**config.mk**
```make
export PLATFORM = asap7
export DESIGN_NAME = dmem_scrub_ctrl
export DESIGN_NICKNAME = d
export VERILOG_FILES = /design/src/rtl/dmem_scrub_ctrl.sv
export SDC_FILE = /design/constraint.sdc
export NUM_CORES = 1
export LEC_CHECK = 0
export BUFFER_PORTS_ARGS = -buffer_cell BUFx3_ASAP7_75t_R
export CAP_MARGIN = 40
export CORE_UTILIZATION = 35
export CORNER = WC
export DETAILED_ROUTE_END_ITERATION = 12
export PLACE_DENSITY = 0.65
export SLEW_MARGIN = 30
export SYNTH_ARGS = -nofsm -noshare
export SYNTH_HDL_FRONTEND = slang
export SYNTH_SLANG_ARGS = --single-unit
```
**constraint.sdc**
```tcl
# times in ps, capacitances in fF
create_clock -name clk -period 955 [get_ports clk]
set_input_delay 95.5 -clock clk [delete_from_list [all_inputs] [get_ports clk]]
set_output_delay 95.5 -clock clk [all_outputs]
set_load 2 [all_outputs]
```
**src/rtl/dmem_scrub_ctrl.sv**
```systemverilog
// rtl/dmem_scrub_ctrl.sv - background SECDED scrubber for the data memory
// Reads one word per interval, writes back corrected data, counts and reports errors.
module dmem_scrub_ctrl #(
   parameter int AW       = 8,
   parameter int DEPTH    = 256,
   parameter int CW       = 39,
   parameter int INTERVAL = 1024
) (
   input  logic          clk,
   input  logic          rst,
   input  logic          en,
   input  logic          cpu_req,
   input  logic          cpu_we,
   input  logic [AW-1:0] cpu_addr,
   output logic          mem_req,
   output logic          mem_we,
   output logic [AW-1:0] mem_addr,
   output logic [CW-1:0] mem_wdata,
   input  logic          dec_sbe,
   input  logic          dec_dbe,
   input  logic [CW-1:0] dec_cw,
   input  logic          clr_cnt,
   output logic [15:0]   sbe_cnt,
   output logic [15:0]   dbe_cnt,
   output logic          dbe_irq,
   output logic [AW-1:0] dbe_addr,
   output logic          pass_done,
   output logic          busy
);

   localparam int            IW        = (INTERVAL > 1) ? $clog2(INTERVAL) : 1;
   localparam logic [IW-1:0] IVAL_LOAD = IW'(INTERVAL - 1);
   localparam logic [AW-1:0] LAST_ADDR = AW'(DEPTH - 1);

   typedef enum logic [2:0] {S_IDLE, S_WAIT, S_RD, S_CHK, S_WB} state_t;

   state_t        state_q, state_d;
   logic [IW-1:0] ival_q, ival_d;
   logic [AW-1:0] addr_q, addr_d;
   logic [CW-1:0] wdata_q, wdata_d;
   logic [15:0]   sbe_cnt_q, sbe_cnt_d;
   logic [15:0]   dbe_cnt_q, dbe_cnt_d;
   logic          dbe_irq_q, dbe_irq_d;
   logic [AW-1:0] dbe_addr_q, dbe_addr_d;
   logic          pass_done_q, pass_done_d;
   logic          stop_q, stop_d;

   logic store_hit, stopping, advance, sbe_inc, dbe_inc;

   always_comb begin
      state_d     = state_q;
      ival_d      = ival_q;
      addr_d      = addr_q;
      wdata_d     = wdata_q;
      dbe_addr_d  = dbe_addr_q;
      stop_d      = stop_q;
      dbe_irq_d   = 1'b0;
      pass_done_d = 1'b0;
      advance     = 1'b0;
      sbe_inc     = 1'b0;
      dbe_inc     = 1'b0;
      // A CPU store to the word under repair makes our corrected copy stale.
      store_hit   = cpu_req & cpu_we & (cpu_addr == addr_q);
      stopping    = stop_q | ~en;

      case (state_q)
         S_IDLE: begin
            if (en) begin
               state_d = S_WAIT;
               ival_d  = IVAL_LOAD;
            end
         end
         S_WAIT: begin
            if (!en) begin
               state_d = S_IDLE;
            end else if (ival_q == '0) begin
               state_d = S_RD;
            end else begin
               ival_d = ival_q - 1'b1;
            end
         end
         S_RD: begin
            stop_d = stopping;
            if (!cpu_req) begin
               state_d = S_CHK;
            end
         end
         S_CHK: begin
            stop_d = stopping;
            if (dec_dbe) begin
               dbe_inc    = 1'b1;
               dbe_irq_d  = 1'b1;
               dbe_addr_d = addr_q;
               advance    = 1'b1;
            end else if (dec_sbe) begin
               if (store_hit) begin
                  sbe_inc = 1'b1;
                  advance = 1'b1;
               end else begin
                  wdata_d = dec_cw;
                  state_d = S_WB;
               end
            end else begin
               advance = 1'b1;
            end
         end
         S_WB: begin
            stop_d = stopping;
            if (store_hit || !cpu_req) begin
               sbe_inc = 1'b1;
               advance = 1'b1;
            end
         end
         default: state_d = S_IDLE;
      endcase

      if (advance) begin
         addr_d      = (addr_q == LAST_ADDR) ? '0 : addr_q + 1'b1;
         pass_done_d = (addr_q == LAST_ADDR);
         stop_d      = 1'b0;
         if (stopping) begin
            state_d = S_IDLE;
         end else begin
            state_d = S_WAIT;
            ival_d  = IVAL_LOAD;
         end
      end

      if (clr_cnt)                              sbe_cnt_d = '0;
      else if (sbe_inc && sbe_cnt_q != 16'hFFFF) sbe_cnt_d = sbe_cnt_q + 16'd1;
      else                                      sbe_cnt_d = sbe_cnt_q;

      if (clr_cnt)                              dbe_cnt_d = '0;
      else if (dbe_inc && dbe_cnt_q != 16'hFFFF) dbe_cnt_d = dbe_cnt_q + 16'd1;
      else                                      dbe_cnt_d = dbe_cnt_q;
   end

   always_ff @(posedge clk or negedge rst) begin
      if (!rst) begin
         state_q     <= S_IDLE;
         ival_q      <= '0;
         addr_q      <= '0;
         wdata_q     <= '0;
         sbe_cnt_q   <= '0;
         dbe_cnt_q   <= '0;
         dbe_irq_q   <= 1'b0;
         dbe_addr_q  <= '0;
         pass_done_q <= 1'b0;
         stop_q      <= 1'b0;
      end else begin
         state_q     <= state_d;
         ival_q      <= ival_d;
         addr_q      <= addr_d;
         wdata_q     <= wdata_d;
         sbe_cnt_q   <= sbe_cnt_d;
         dbe_cnt_q   <= dbe_cnt_d;
         dbe_irq_q   <= dbe_irq_d;
         dbe_addr_q  <= dbe_addr_d;
         pass_done_q <= pass_done_d;
         stop_q      <= stop_d;
      end
   end

   // Port ownership is gated combinationally so the CPU always wins the same cycle.
   assign mem_req   = ~cpu_req & ((state_q == S_RD) | (state_q == S_WB));
   assign mem_we    = ~cpu_req & (state_q == S_WB);
   assign busy      = (state_q == S_RD) | (state_q == S_CHK) | (state_q == S_WB);
   assign mem_addr  = addr_q;
   assign mem_wdata = wdata_q;
   assign sbe_cnt   = sbe_cnt_q;
   assign dbe_cnt   = dbe_cnt_q;
   assign dbe_irq   = dbe_irq_q;
   assign dbe_addr  = dbe_addr_q;
   assign pass_done = pass_done_q;

endmodule

```
# --- After elaboration in Yosys (flattened, before gate mapping) ---
# Cells that the tools add are included.
totals:
  rom_bits: 0
  output_inout_bits: 92
  reg_bits: 103
  ram_bits: 0
  latchBits: 0
  memories: 0
  wordCells: 88
op_classes:
  mux: 34
  reduce_logical: 13
  n_eq_ne: 15
  add_sub_neg: 4
  div: 0
  order_cmp: 0
  shifts: 0
  bitwise_logic: 12
  n_mul: 0
op_table:
  columns: ["op", "n"]
  rows:
  - ["16-bit 2-to-1 mux", 4]
  - ["10-bit 2-to-1 mux", 5]
  - ["16-bit by 1-bit adder with 16-bit output, second input constant", 2]
  - ["16-bit != test, second input constant", 2]
  - ["3-bit 2-to-1 mux", 8]
  - ["10-bit case mux with 2 select lines", 1]
  - ["3-bit != test, second input constant", 5]
  - ["3-bit case mux with 5 select lines", 1]
  - ["1-bit 2-to-1 mux", 12]
  - ["10-bit logical NOT", 1]
  - ["10-bit by 1-bit subtractor with 10-bit output, second input constant", 1]
  - ["8-bit by 1-bit adder with 8-bit output, second input constant", 1]
  - ["8-bit == test", 1]
  - ["8-bit == test, second input constant", 1]
  - ["8-bit 2-to-1 mux", 1]
  - ["7-bit AND reduction", 1]
  - ["3-bit by 2-bit == test with 1-bit output, second input constant", 2]
  - ["2-bit nonzero test", 3]
  - ["1-bit bitwise AND", 4]
  - ["4-bit != test, second input constant", 1]
  - ["1-bit NOT", 4]
  - ["1-bit bitwise OR", 4]
  - ["1-bit case mux with 2 select lines", 2]
  - ["4-bit AND reduction", 1]
  - ["other kinds (9)", 10]

# --- Logic depth before layout (Yosys ltp) ---
# Gate-level depths: netlist of run 1.
depth:
  depth_word: 9
  ltp_mapped: 9
  depth_no_buf: 7

# --- Worst setup path after synthesis of run 1 ---
# Ideal clock, no wire load.
synth_path:
  path_kind: "register to register"
  start: "register state_q[2]"
  end: "register wdata_q[19] (netlist: mem_wdata[19])"
  arrival_ps: 474.3
  setup_ps: 34.1
  stages_incl_launch_ff: 8
  path_slack_ps: 446.6
  cell_sequence: "DFFASRHQNx1 INVx1 AND3x1 AO22x1 AO211x2 BUFx3 BUFx2 OA21x2"
synth_via:
  elab_chain_len: 2
synth_rtl:
  columns: ["item", "line", "rtl"]
  rows:
  - ["start, declared", "37", "state_t state_q, state_d;"]
  - ["start signal, assigned", "151", "state_q <= state_d;"]
  - ["3-bit by 2-bit == test with 1-bit output", "66", "case (state_q)"]
  - ["4-bit AND reduction (no source line)", null, null]
  - ["end signal, assigned", "154", "wdata_q <= wdata_d;"]
  - ["end, declared", "40", "logic [CW-1:0] wdata_q, wdata_d;"]
# Every way passes these cells.
# A chain may end at the register's enable or synchronous reset.

# --- Worst setup path after layout of run 1 ---
layout_path:
  start: "register state_q[2]"
  end: "register wdata_q[33] (netlist: mem_wdata[33])"
# The elaborated chain is that of the path after synthesis.

==> run metrics, run 1 <==
most frequent cells in the layout BUFx3_ASAP7_75t_R (146), INVx1_ASAP7_75t_R (104), DFFASRHQNx1_ASAP7_75t_R (103), TIEHIx1_ASAP7_75t_R (103), NAND2x1_ASAP7_75t_R (69); starting density of the core 0.358; TritonCTS clock tree built; GRT overflow 0; DR pass1 iterations 3; clock network latency to the later pin of the worst-skew pair between 90 and 100 ps; HP Class primary input to register; DIE HEIGHT around 17 um; final setup violation count 0; DR iter-0 viols 123; total die area approximately 280 um2; Post-route DRC 0; core footprint about 220 um2; Clock Tree Root BUFx4_ASAP7_75t_R; global router's overall resource usage 0.0691; Worst Hold Path Cells 2; leak pwr 1020 nW; post-route clock skew between 7 and 8 ps; share of cells above drive strength 1 0.344; DRT antenna net count 0; CP Class register to register; maximum number of pins on one net before global-route repair between 50 and 60; critical path data arrival time roughly 730 ps; placer's final routability congestion estimate between 0.5 and 0.6; post-synthesis average cell area roughly 0.14 um2; H-tree lvl count 3; r2r setup slk roughly 300 ps; total negative slack for setup checks 0 ps; count of warnings emitted by yosys 1; sequential cell area in the final layout 39.0 um2; Synth async-reset ratio 1.00; post-route fraction of the period consumed by the critical path 0.690; final hold violation count 0; final-layout fill cell count roughly 1100; result of the run complete, no violations; CP startpoint state_q[2]$_DFFE_PN0P_; placement-stage cell area a little under 100 um2; count of boundary I/O pins 147; synthesized instance count 544; unrepaired setup endpoints after global routing no; cell area after layout between 90 and 100 um2; M3 Wirelength between 600 and 700 um; end of the worst register-to-register path mem_wdata[33]$_DFFE_PN0P_; antenna diode count 0; remaining max-slew budget at the tightest pin 0.379; shortest clock period the worst path allows after layout roughly 660 ps; area of the multi-input gates around 31 um2; M4 wirelength from detailed routing between 150 and 200 um; total number of nets in the final design 838; Layout area overhead 27.4%; M2 wire length between 600 and 700 um; Synth Cell Area 77.1 um2; startpoint of the worst hold path clr_cnt; highest metal layer with signal wires M5; Die Wd about 17 um; kind of capture point of the worst setup path register; total half-perimeter wirelength after legalization and detailed placement roughly 1.2 mm; transition at the pin with the smallest max-transition slack slightly below 200 ps; post-cts gate resize count 0; count of cell types in the netlist 37; Critical path destination mem_wdata[33]$_DFFE_PN0P_; WL/cell 1.78 um; Yosys reg bits slightly above 100; maximum fanout along the worst path 57; cell row count 54; vias after detailed routing ~5500; final max-slew violation count 0; power density of the placed cells 3970 nW/um2; clock-pin transition on the worst setup and hold timing paths between 40 and 50 ps; worst vdd rail ir drop about 1.3 mV; Longest Clk Path Bufs 2; maximum clock rate ~1500 MHz; TritonCTS sink count 103; input/output buffers 146; register area share after synthesis 0.506; leading cell type in the layout, fill and taps excluded BUFx3_ASAP7_75t_R; element type at the critical path start register; total length of routed wires roughly 1.6 mm; launch point of the worst reg-to-reg path state_q[2]$_DFFE_PN0P_; Top FF cell, synth DFFASRHQNx1_ASAP7_75t_R; Maximum Capacitance Violations 0; worst path required time ~1000 ps; cells on worst reg2reg path 6; vias in the first global route 5086; wire length of the first global-routing pass 2.55 mm; number of buffers created by CTS 9; routed vias/inst 6.11
==> per-stage QoR <==
step / instances / hold WS (ps) / setup slack [ps] / power [mW] / utilization
2_1_floorplan: 646 / 67.3 / 447 / 0.281 / -
3_5_place_dp: 879 / 85.7 / 314 / 0.338 / 0.446
4_1_cts: 896 / 10.2 / 308 / 0.394 / 0.455
5_1_grt: 896 / 7.19 / 273 / 0.406 / 0.455
6_report: 896 / 15.0 / 296 / 0.390 / 0.455
3_3_place_gp: 877 / 82.5 / 320 / 0.335 / 0.443
==> cells in the mapped netlist (5+ instances only) <==
cell type / instances / share of area
AOI21x1_ASAP7_75t_R: 5 / 0.0076
AND5x1_ASAP7_75t_R: 7 / 0.011
XOR2x2_ASAP7_75t_R: 8 / 0.017
DFFASRHQNx1_ASAP7_75t_R: 103 / 0.51
NOR2x1_ASAP7_75t_R: 12 / 0.014
NAND2x1_ASAP7_75t_R: 69 / 0.078
INVx1_ASAP7_75t_R: 104 / 0.059
XNOR2x2_ASAP7_75t_R: 12 / 0.025
OR2x2_ASAP7_75t_R: 5 / 0.0057
AND4x1_ASAP7_75t_R: 10 / 0.013
AND2x2_ASAP7_75t_R: 11 / 0.012
OA21x2_ASAP7_75t_R: 55 / 0.073
AO21x1_ASAP7_75t_R: 22 / 0.025
OR4x1_ASAP7_75t_R: 8 / 0.011
BUFx2_ASAP7_75t_R: 19 / 0.018
AND3x1_ASAP7_75t_R: 39 / 0.044
OR3x1_ASAP7_75t_R: 19 / 0.022
==> state kept, by name, indices dropped and copies added (netlist names) <==
name and cells:
sbe_cnt 16, dbe_irq 1, state_q 3, dbe_addr 8, mem_addr 8, ival_q 10
dbe_cnt 16, stop_q 1, pass_done 1, mem_wdata 39
==> worst min-delay path by stage <==
stage                                          to  slack (ps)
after floorplan           dbe_addr[0]$_DFFE_PN0P_          67
after global placement         stop_q$_DFFE_PN0P_          83
after detailed placement       stop_q$_DFFE_PN0P_          86
after CTS                 dbe_cnt[15]$_DFFE_PN0P_          10
after global routing      dbe_cnt[15]$_DFFE_PN0P_           7
final                     dbe_cnt[15]$_DFFE_PN0P_          15
==> report_power, final <==
part / total (mW) / leakage (nW) / switching [mW] / internal, mW
registers: 0.157 / 247 / 0.0268 / 0.130
logic: 0.177 / 740 / 0.0795 / 0.0969
clock network: 0.0561 / 29.9 / 0.0341 / 0.0220
==> worst max-delay path, cell delays in order (launching register included) <==
cell and delay, ps:
DFFASRHQNx1_ASAP7_75t_R 135, INVx1_ASAP7_75t_R 48, AND3x1_ASAP7_75t_R 72, AO22x1_ASAP7_75t_R 65, AO211x2_ASAP7_75t_R 102, BUFx5_ASAP7_75t_R 123
OA21x2_ASAP7_75t_R 62
==> final cells by class <==
type / instances / area share
Clock buffer: 11 / 0.0132
Clock inverter: 5 / 0.00683
Inverter: 106 / 0.0476
Multi-Input combinational cell: 309 / 0.318
Sequential cell: 103 / 0.398
Tap cell: 108 / 0.0321
Tie cell: 103 / 0.0459
Timing Repair Buffer: 151 / 0.139
==> cell families after synthesis <==
kind of cell	Yosys count	share of synthesized area
flops	103	0.506
compound gates	93	0.125
buf+inv	131	0.0885
other cells	1	0.000567
xor+xnor	22	0.0461
simple gates	194	0.234
==> metal layers <==
layer  track usage  up-vias
M6               0        0
M1               -     2119
M3           0.118      322
M2           0.179     2971
M5          0.0230        0
M7               0        -
M4          0.0227       67
==> what timing repair did <==
| action | CTS | global route |
|---|---|---|
| endpoints found under the hold margin | 10 | 0 |
| setup buffers | 0 | 0 |
| hold buffers | 1 | 0 |
(Power assumes the default switching activity.)
==> run 2, diff against run 1 <==
ABC_AREA = 1   (was default)
PLACE_DENSITY = 0.66   (was 0.65)
clock period = 530 ps   (was 955 ps; I/O delays follow)
==> run 2 against run 1 <==
  * Sequential cell count stayed put
  * Global-route usage grew 0.46 points
  * Critical path type unchanged
  * Sequential share of layout area down 7.4 points
  * Power is 90% higher
  * Sequential power rose by 69%
  * Setup slack lost 280 ps
  * Non-clock buffer count grew 106
  * First-iteration DRC count shrank 1.6%
  * Clock power rose by 100%
  * Synthesized cell count rose by 18%
  * Fmax up 29%
  * Register-to-register slack worse by 280 ps
==> run metrics, run 2 <==
count of warnings emitted by yosys 1; clock-pin transition on the worst setup and hold timing paths 54 ps; CP startpoint state_q[2]$_DFFE_PN0P_; Clock Tree Root BUFx4_ASAP7_75t_R; DR pass1 iterations 4; vias in the first global route approximately 6400; DRT antenna net count 0; leading cell type in the layout, fill and taps excluded BUFx3_ASAP7_75t_R; GRT overflow 0; post-route clock skew roughly 12 ps; share of the core filled with cells 0.472; top cell type's share of synthesized area 0.430; final max-slew violation count 0; most frequent cell after synthesis INVx1_ASAP7_75t_R; routed vias/inst approximately 5.9; number of buffers created by CTS 9; result of the run complete, no violations; final-layout fill cell count around 1300; synthesized instance count around 640; total half-perimeter wirelength after legalization and detailed placement about 1.4 mm; TritonCTS clock tree built; maximum clock rate approximately 2000 MHz; number of flip-flops under the largest register name 39; total number of nets in the final design roughly 1100; register area share after synthesis 0.430; Critical path destination mem_wdata[16]$_DFFE_PN0P_; share of cells above drive strength 1 0.361; leak pwr about 1300 nW; placer's final routability congestion estimate between 0.5 and 0.6; most frequent cells in the layout BUFx3_ASAP7_75t_R (146), INVx1_ASAP7_75t_R (106), BUFx2_ASAP7_75t_R (104), DFFASRHQNx1_ASAP7_75t_R (103), TIEHIx1_ASAP7_75t_R (103); shortest clock period the worst path allows after layout a little over 500 ps; Longest Clk Path Bufs 2; wire length of the first global-routing pass between 3 and 4 mm; HP Class primary input to async pin; largest area contributor in the synthesized netlist DFFASRHQNx1_ASAP7_75t_R; element type at the critical path start register; count of boundary I/O pins 147; worst vdd rail ir drop 2.48 mV; Synth area leaders DFFASRHQNx1_ASAP7_75t_R (43%), AOI21x1_ASAP7_75t_R (8.0%), NOR2x1_ASAP7_75t_R (7.1%); power density of the placed cells 6140 nW/um2; transition at the pin with the smallest max-transition slack around 170 ps; gate family responsible for the most delay along the worst path simple AND/OR/NAND/NOR gates; end of the worst register-to-register path mem_wdata[16]$_DFFE_PN0P_; kind of capture point of the worst setup path register; r2r setup slk ~20 ps; maximum number of pins on one net before global-route repair 41; WL/cell about 1.7 um; total length of routed wires 1.93 mm; total chip power 740 uW; critical path data arrival time ~590 ps; TritonCTS sink count a little over 100; clock network latency to the later pin of the worst-skew pair ~110 ps; commonest cells in the synthesized netlist INVx1_ASAP7_75t_R (106), DFFASRHQNx1_ASAP7_75t_R (103), NOR2x1_ASAP7_75t_R (74), NAND2x1_ASAP7_75t_R (64), AOI21x1_ASAP7_75t_R (62); total die area between 300 and 400 um2; DR iter-0 viols about 120; core footprint ~260 um2; launch point of the worst reg-to-reg path state_q[2]$_DFFE_PN0P_; starting density of the core 0.355; Layout area overhead 32.9%; Maximum Capacitance Violations 0; Worst path depth 8; post-route fraction of the period consumed by the critical path 0.962; Top FF cell, synth DFFASRHQNx1_ASAP7_75t_R; input/output buffers around 150; antenna diode count 0; Synth async-reset ratio 1.00; global router's overall resource usage 0.0737; Critical Path, Cell by Cell INVx1 > AND3x1 > AND2x2 > AOI21x1 > NAND3x2 > BUFx8 > NOR2x1 > AOI21x1; worst path required time 606 ps; Post-route DRC 0; cell row count 59; H-tree lvl count 3; vias after detailed routing roughly 6600; remaining max-slew budget at the tightest pin 0.461; Yosys reg bits 103; final setup violation count 0; final hold violation count 0; sum of buffers and inverters on the critical path 2; most repeated library cell on the critical path AOI21x1_ASAP7_75t_R; cells on worst reg2reg path 8; Die Wd approximately 18 um; Hold WS ~3.4 ps; peak per-stage delay on the critical path around 120 ps; total negative slack for setup checks 0 ps; CP Class register to register; DIE HEIGHT 18.1 um; maximum fanout along the worst path 40; count of cell types in the netlist 35; Critical Path Slowest Stage Cell DFFASRHQNx1_ASAP7_75t_R; Synth Cell Area approximately 91 um2; post-synthesis average cell area about 0.14 um2; unrepaired setup endpoints after global routing no
## run 2: how the worst min path moves through the flow
| stage | end | cells after the start | slack (ps) |
|---|---|---|---|
| detailed placement | mem_wdata[2]$_DFFE_PN0P_ | 1 | 84 |
| CTS | ival_q[8]$_DFF_PN0_ | 3 | 2 |
| global route | sbe_cnt[7]$_DFFE_PN0P_ | 3 | 3 |
| finish | sbe_cnt[5]$_DFFE_PN0P_ | 3 | 3 |
| floorplan | dbe_addr[0]$_DFFE_PN0P_ | 0 | 25 |
| global placement | mem_wdata[37]$_DFFE_PN0P_ | 1 | 83 |
## run 2: logic make-up (layout without fill, tap and decap cells)
| logic type | count (synthesis) | in the layout | synth area share |
|---|---|---|---|
| compound gates | 135 | 135 | 0.166 |
| simple gates | 235 | 235 | 0.263 |
| xor+xnor | 35 | 35 | 0.0622 |
| other cells | 1 | 103 | 0.000482 |
| flops | 103 | 103 | 0.430 |
| buf+inv | 135 | 389 | 0.0771 |
## run 2: tightest hold or removal path, cell delays in order
cell and delay [ps]:
BUFx2_ASAP7_75t_R 19, BUFx2_ASAP7_75t_R 23, BUFx4_ASAP7_75t_R 62
## run 2: area by class of cell
| cell class | instances | area, um2 | share of cell area |
|---|---|---|---|
| inverter | 116 | 5.22 | 0.0433 |
| tie | 103 | 4.51 | 0.0374 |
| tap | 118 | 3.44 | 0.0285 |
| clock buffer | 9 | 0.919 | 0.00762 |
| timing repair buffer | 257 | 21.3 | 0.177 |
| sequential | 103 | 39.0 | 0.324 |
| clock inverter | 7 | 1.49 | 0.0123 |
| multi-input combinational | 405 | 44.6 | 0.370 |
## run 2: repair_timing
action	in CTS	in global routing
endpoints found under the hold margin	83	0
setup buffers	0	3
endpoints found under the setup margin	0	33
hold buffers	84	0
gates resized for setup	0	2
## run 2: metrics by stage
| step | cells | setup slack, ps | cell area [um2] |
|---|---|---|---|
| 4_1_cts | 1115 | 14.5 | 120 |
| 3_5_place_dp | 1015 | 22.1 | 112 |
| 3_3_place_gp | 1015 | 32.8 | 112 |
| 2_1_floorplan | 746 | 41.5 | 95.2 |
| 6_report | 1118 | 20.0 | 121 |
| 5_1_grt | 1118 | 2.24 | 121 |
## run 2: power breakdown
group | internal (mW) | leakage, nW | switching (mW)
sequential | 0.229 | 246 | 0.0364
clock | 0.0360 | 35.1 | 0.0777
combinational | 0.167 | 1030 | 0.192
total | 0.433 | 1310 | 0.306
## run 2: layer usage
metal,wire length (um),share of wire,track usage
M7,0,0,0
M4,202,0.10,0.0367
M5,69,0.036,0.0174
M6,0,0,0
M3,912,0.47,0.142
M2,740,0.38,0.167
==> run 3, diff against run 2 <==
CTS_BUF_LIST = BUFx4_ASAP7_75t_R BUFx8_ASAP7_75t_R   (was default)
RECOVER_POWER = 100   (was default)
==> run 3 against run 2 <==
  * Cell area is 1.3% lower
  * Via count stayed put
  * Fmax is 0.24% higher
  * First-iteration DRC count is 12% higher
==> run metrics, run 3 (synthesis gave the netlist of run 2 again) <==
shortest clock period the worst path allows after layout around 510 ps; core footprint 255 um2; cell row count between 50 and 60; worst vdd rail ir drop ~2.5 mV; DR pass1 iterations 4; transition at the pin with the smallest max-transition slack 266 ps; H-tree lvl count 3; Longest Clk Path Bufs 2; post-placement worst setup slack between 20 and 25 ps; peak per-stage delay on the critical path around 130 ps; worst path setup slack after routing roughly 21 ps; TritonCTS clock tree built; power density of the placed cells approximately 6100 nW/um2; Clock Tree Root BUFx4_ASAP7_75t_R; combinational share of power 0.473; cells on worst reg2reg path 10; final-layout fill cell count 1347; wire length of the first global-routing pass 3.12 mm; maximum clock rate 1970 MHz; Layout area overhead 31.1%; startpoint of the worst hold path dec_cw[20]; gate family responsible for the most delay along the worst path simple AND/OR/NAND/NOR gates; DRT antenna net count 0; Worst Hold Path Cells 5; leak pwr ~1200 nW; M2 wire length between 700 and 800 um; post-route fraction of the period consumed by the critical path 0.960; total number of nets in the final design between 1000 and 1500; Psw ~300 uW; Maximum Capacitance Violations 0; total negative slack for setup checks 0 ps; r2r setup slk ~21 ps; number of flip-flops under the largest register name 39; HP Class primary input to register; kind of capture point of the worst setup path register; internal power contribution between 400 and 500 uW; most frequent cells in the layout BUFx2_ASAP7_75t_R (193), INVx1_ASAP7_75t_R (113), DFFASRHQNx1_ASAP7_75t_R (103), TIEHIx1_ASAP7_75t_R (103), NOR2x1_ASAP7_75t_R (75); most repeated library cell on the critical path NAND2x1_ASAP7_75t_R; remaining max-slew budget at the tightest pin 0.170; number of buffers created by CTS 9; total half-perimeter wirelength after legalization and detailed placement 1.45 mm; final max-slew violation count 0; antenna diode count 0; clock network latency to the later pin of the worst-skew pair 105 ps; final setup violation count 0; M4 wirelength from detailed routing 205 um; Post-route DRC 0; maximum number of pins on one net before global-route repair between 40 and 50; global router's overall resource usage 0.0737; share of the core filled with cells 0.466; routed vias/inst a little under 6; DR iter-0 viols 136; count of boundary I/O pins 147; sum of buffers and inverters on the critical path 2; final hold violation count 0; WL/cell approximately 1.7 um; DIE HEIGHT about 18 um; vias in the first global route ~6400; launch point of the worst reg-to-reg path dbe_cnt[1]$_DFFE_PN0P_; M3 Wirelength around 910 um; clock network fraction of design power 0.158; Critical Path, Cell by Cell NOR2x1 > AND2x2 > NAND2x2 > INVx2 > NAND2x1 > OA21x2 > NOR2x2 > BUFx2 > NAND2x1 > OAI21x1; Die Wd about 18 um; Hold WS 13.1 ps; leading cell type in the layout, fill and taps excluded BUFx2_ASAP7_75t_R; Critical Path Slowest Stage Cell DFFASRHQNx1_ASAP7_75t_R; placer's final routability congestion estimate approximately 0.55; result of the run complete, no violations; total length of routed wires slightly below 2 mm; share of cells above drive strength 1 0.353; part of the total power dissipated in sequential elements 0.369; vias after detailed routing ~6600; GRT overflow 0; Hold Path Sink mem_wdata[20]$_DFFE_PN0P_; unrepaired setup endpoints after global routing no; proportion of total power due to net switching 0.422; clock-pin transition on the worst setup and hold timing paths 63 ps; critical path data arrival time between 500 and 600 ps; input/output buffers roughly 150; total die area 328 um2; post-route clock skew 11.7 ps; end of the worst register-to-register path dbe_cnt[14]$_DFFE_PN0P_; starting density of the core 0.355; maximum fanout along the worst path 8; element type at the critical path start register; CP Class register to register; TritonCTS sink count between 100 and 150; worst path required time approximately 600 ps
==> run 3: cell types whose count changed in the layout (fill, tap and decap cells not counted) <==
| cell | delta |
|---|---|
| AND2x4_ASAP7_75t_R | -1 |
| INVx2_ASAP7_75t_R | -7 |
| BUFx2_ASAP7_75t_R | +89 |
| NOR2x2_ASAP7_75t_R | -1 |
| BUFx3_ASAP7_75t_R | -86 |
| INVx1_ASAP7_75t_R | +7 |
| BUFx6f_ASAP7_75t_R | -1 |
| BUFx5_ASAP7_75t_R | -1 |
| AND2x2_ASAP7_75t_R | +1 |
| BUFx4_ASAP7_75t_R | -1 |
| NOR2x1_ASAP7_75t_R | +1 |
==> run 3: power groups by stage <==
| stage | Clock [mW] | Combinational [mW] | Sequential (mW) |
|---|---|---|---|
| after floorplan | 0 | 0.239 | 0.271 |
| after detailed placement | 0 | 0.351 | 0.271 |
| after global routing | 0.121 | 0.362 | 0.270 |
| after CTS | 0.116 | 0.360 | 0.267 |
| final | 0.114 | 0.341 | 0.266 |
| after global placement | 0 | 0.349 | 0.272 |
==> run 3: stage by stage <==
step	instances	instance area, um2	power, mW
floorplan	746	95.2	0.510
global placement	1015	112	0.621
detailed placement	1015	112	0.622
CTS	1115	120	0.743
global route	1118	119	0.752
finish	1118	119	0.721
==> run 3: worst max path at each step <==
| stage | slack, ps | cells after the start | endpoint | from |
|---|---|---|---|---|
| 2_1_floorplan | 41 | 8 | mem_addr[0]$_DFFE_PN0P_ | mem_addr[6]$_DFFE_PN0P_ |
| 3_3_place_gp | 33 | 9 | mem_wdata[26]$_DFFE_PN0P_ | mem_addr[7]$_DFFE_PN0P_ |
| 3_5_place_dp | 22 | 9 | mem_wdata[7]$_DFFE_PN0P_ | mem_addr[7]$_DFFE_PN0P_ |
| 4_1_cts | 15 | 9 | mem_wdata[3]$_DFFE_PN0P_ | mem_addr[7]$_DFFE_PN0P_ |
| 5_1_grt | 2 | 10 | dbe_cnt[14]$_DFFE_PN0P_ | dbe_cnt[1]$_DFFE_PN0P_ |
| 6_report | 21 | 10 | dbe_cnt[14]$_DFFE_PN0P_ | dbe_cnt[1]$_DFFE_PN0P_ |
==> run 3: repair_timing <==
action / in CTS / in global routing
setup buffers: 0 / 3
hold endpoints to repair: 83 / 0
endpoints found under the setup margin: 0 / 33
gates resized for setup: 0 / 2
hold buffers: 84 / 0
==> run 3: final cells by class <==
cell class,instances,area [um2],area share
multi-input combinational,405,44.5,0.374
clock buffer,9,0.919,0.00772
sequential,103,39.0,0.328
tap,118,3.44,0.0289
tie,103,4.51,0.0379
inverter,116,5.12,0.0430
clock inverter,7,1.49,0.0125
timing repair buffer,257,19.9,0.168
==> run 3: metal layers <==
| metal | GRT usage | up-vias | part of all wire |
|---|---|---|---|
| M4 | 0.0367 | 96 | 0.11 |
| M5 | 0.0174 | 0 | 0.034 |
| M6 | 0 | 0 | 0 |
| M1 | - | 2598 | - |
| M2 | 0.167 | 3558 | 0.38 |
| M7 | 0 | - | 0 |
| M3 | 0.142 | 339 | 0.48 |
==> run 3: worst register-to-register path: stages (launching register included) <==
cell and delay (ps):
DFFASRHQNx1_ASAP7_75t_R 130, NOR2x1_ASAP7_75t_R 39, AND2x2_ASAP7_75t_R 54, NAND2x2_ASAP7_75t_R 26
INVx2_ASAP7_75t_R 18, NAND2x1_ASAP7_75t_R 21, OA21x2_ASAP7_75t_R 48, NOR2x2_ASAP7_75t_R 39
BUFx2_ASAP7_75t_R 66, NAND2x1_ASAP7_75t_R 24, OAI21x1_ASAP7_75t_R 14
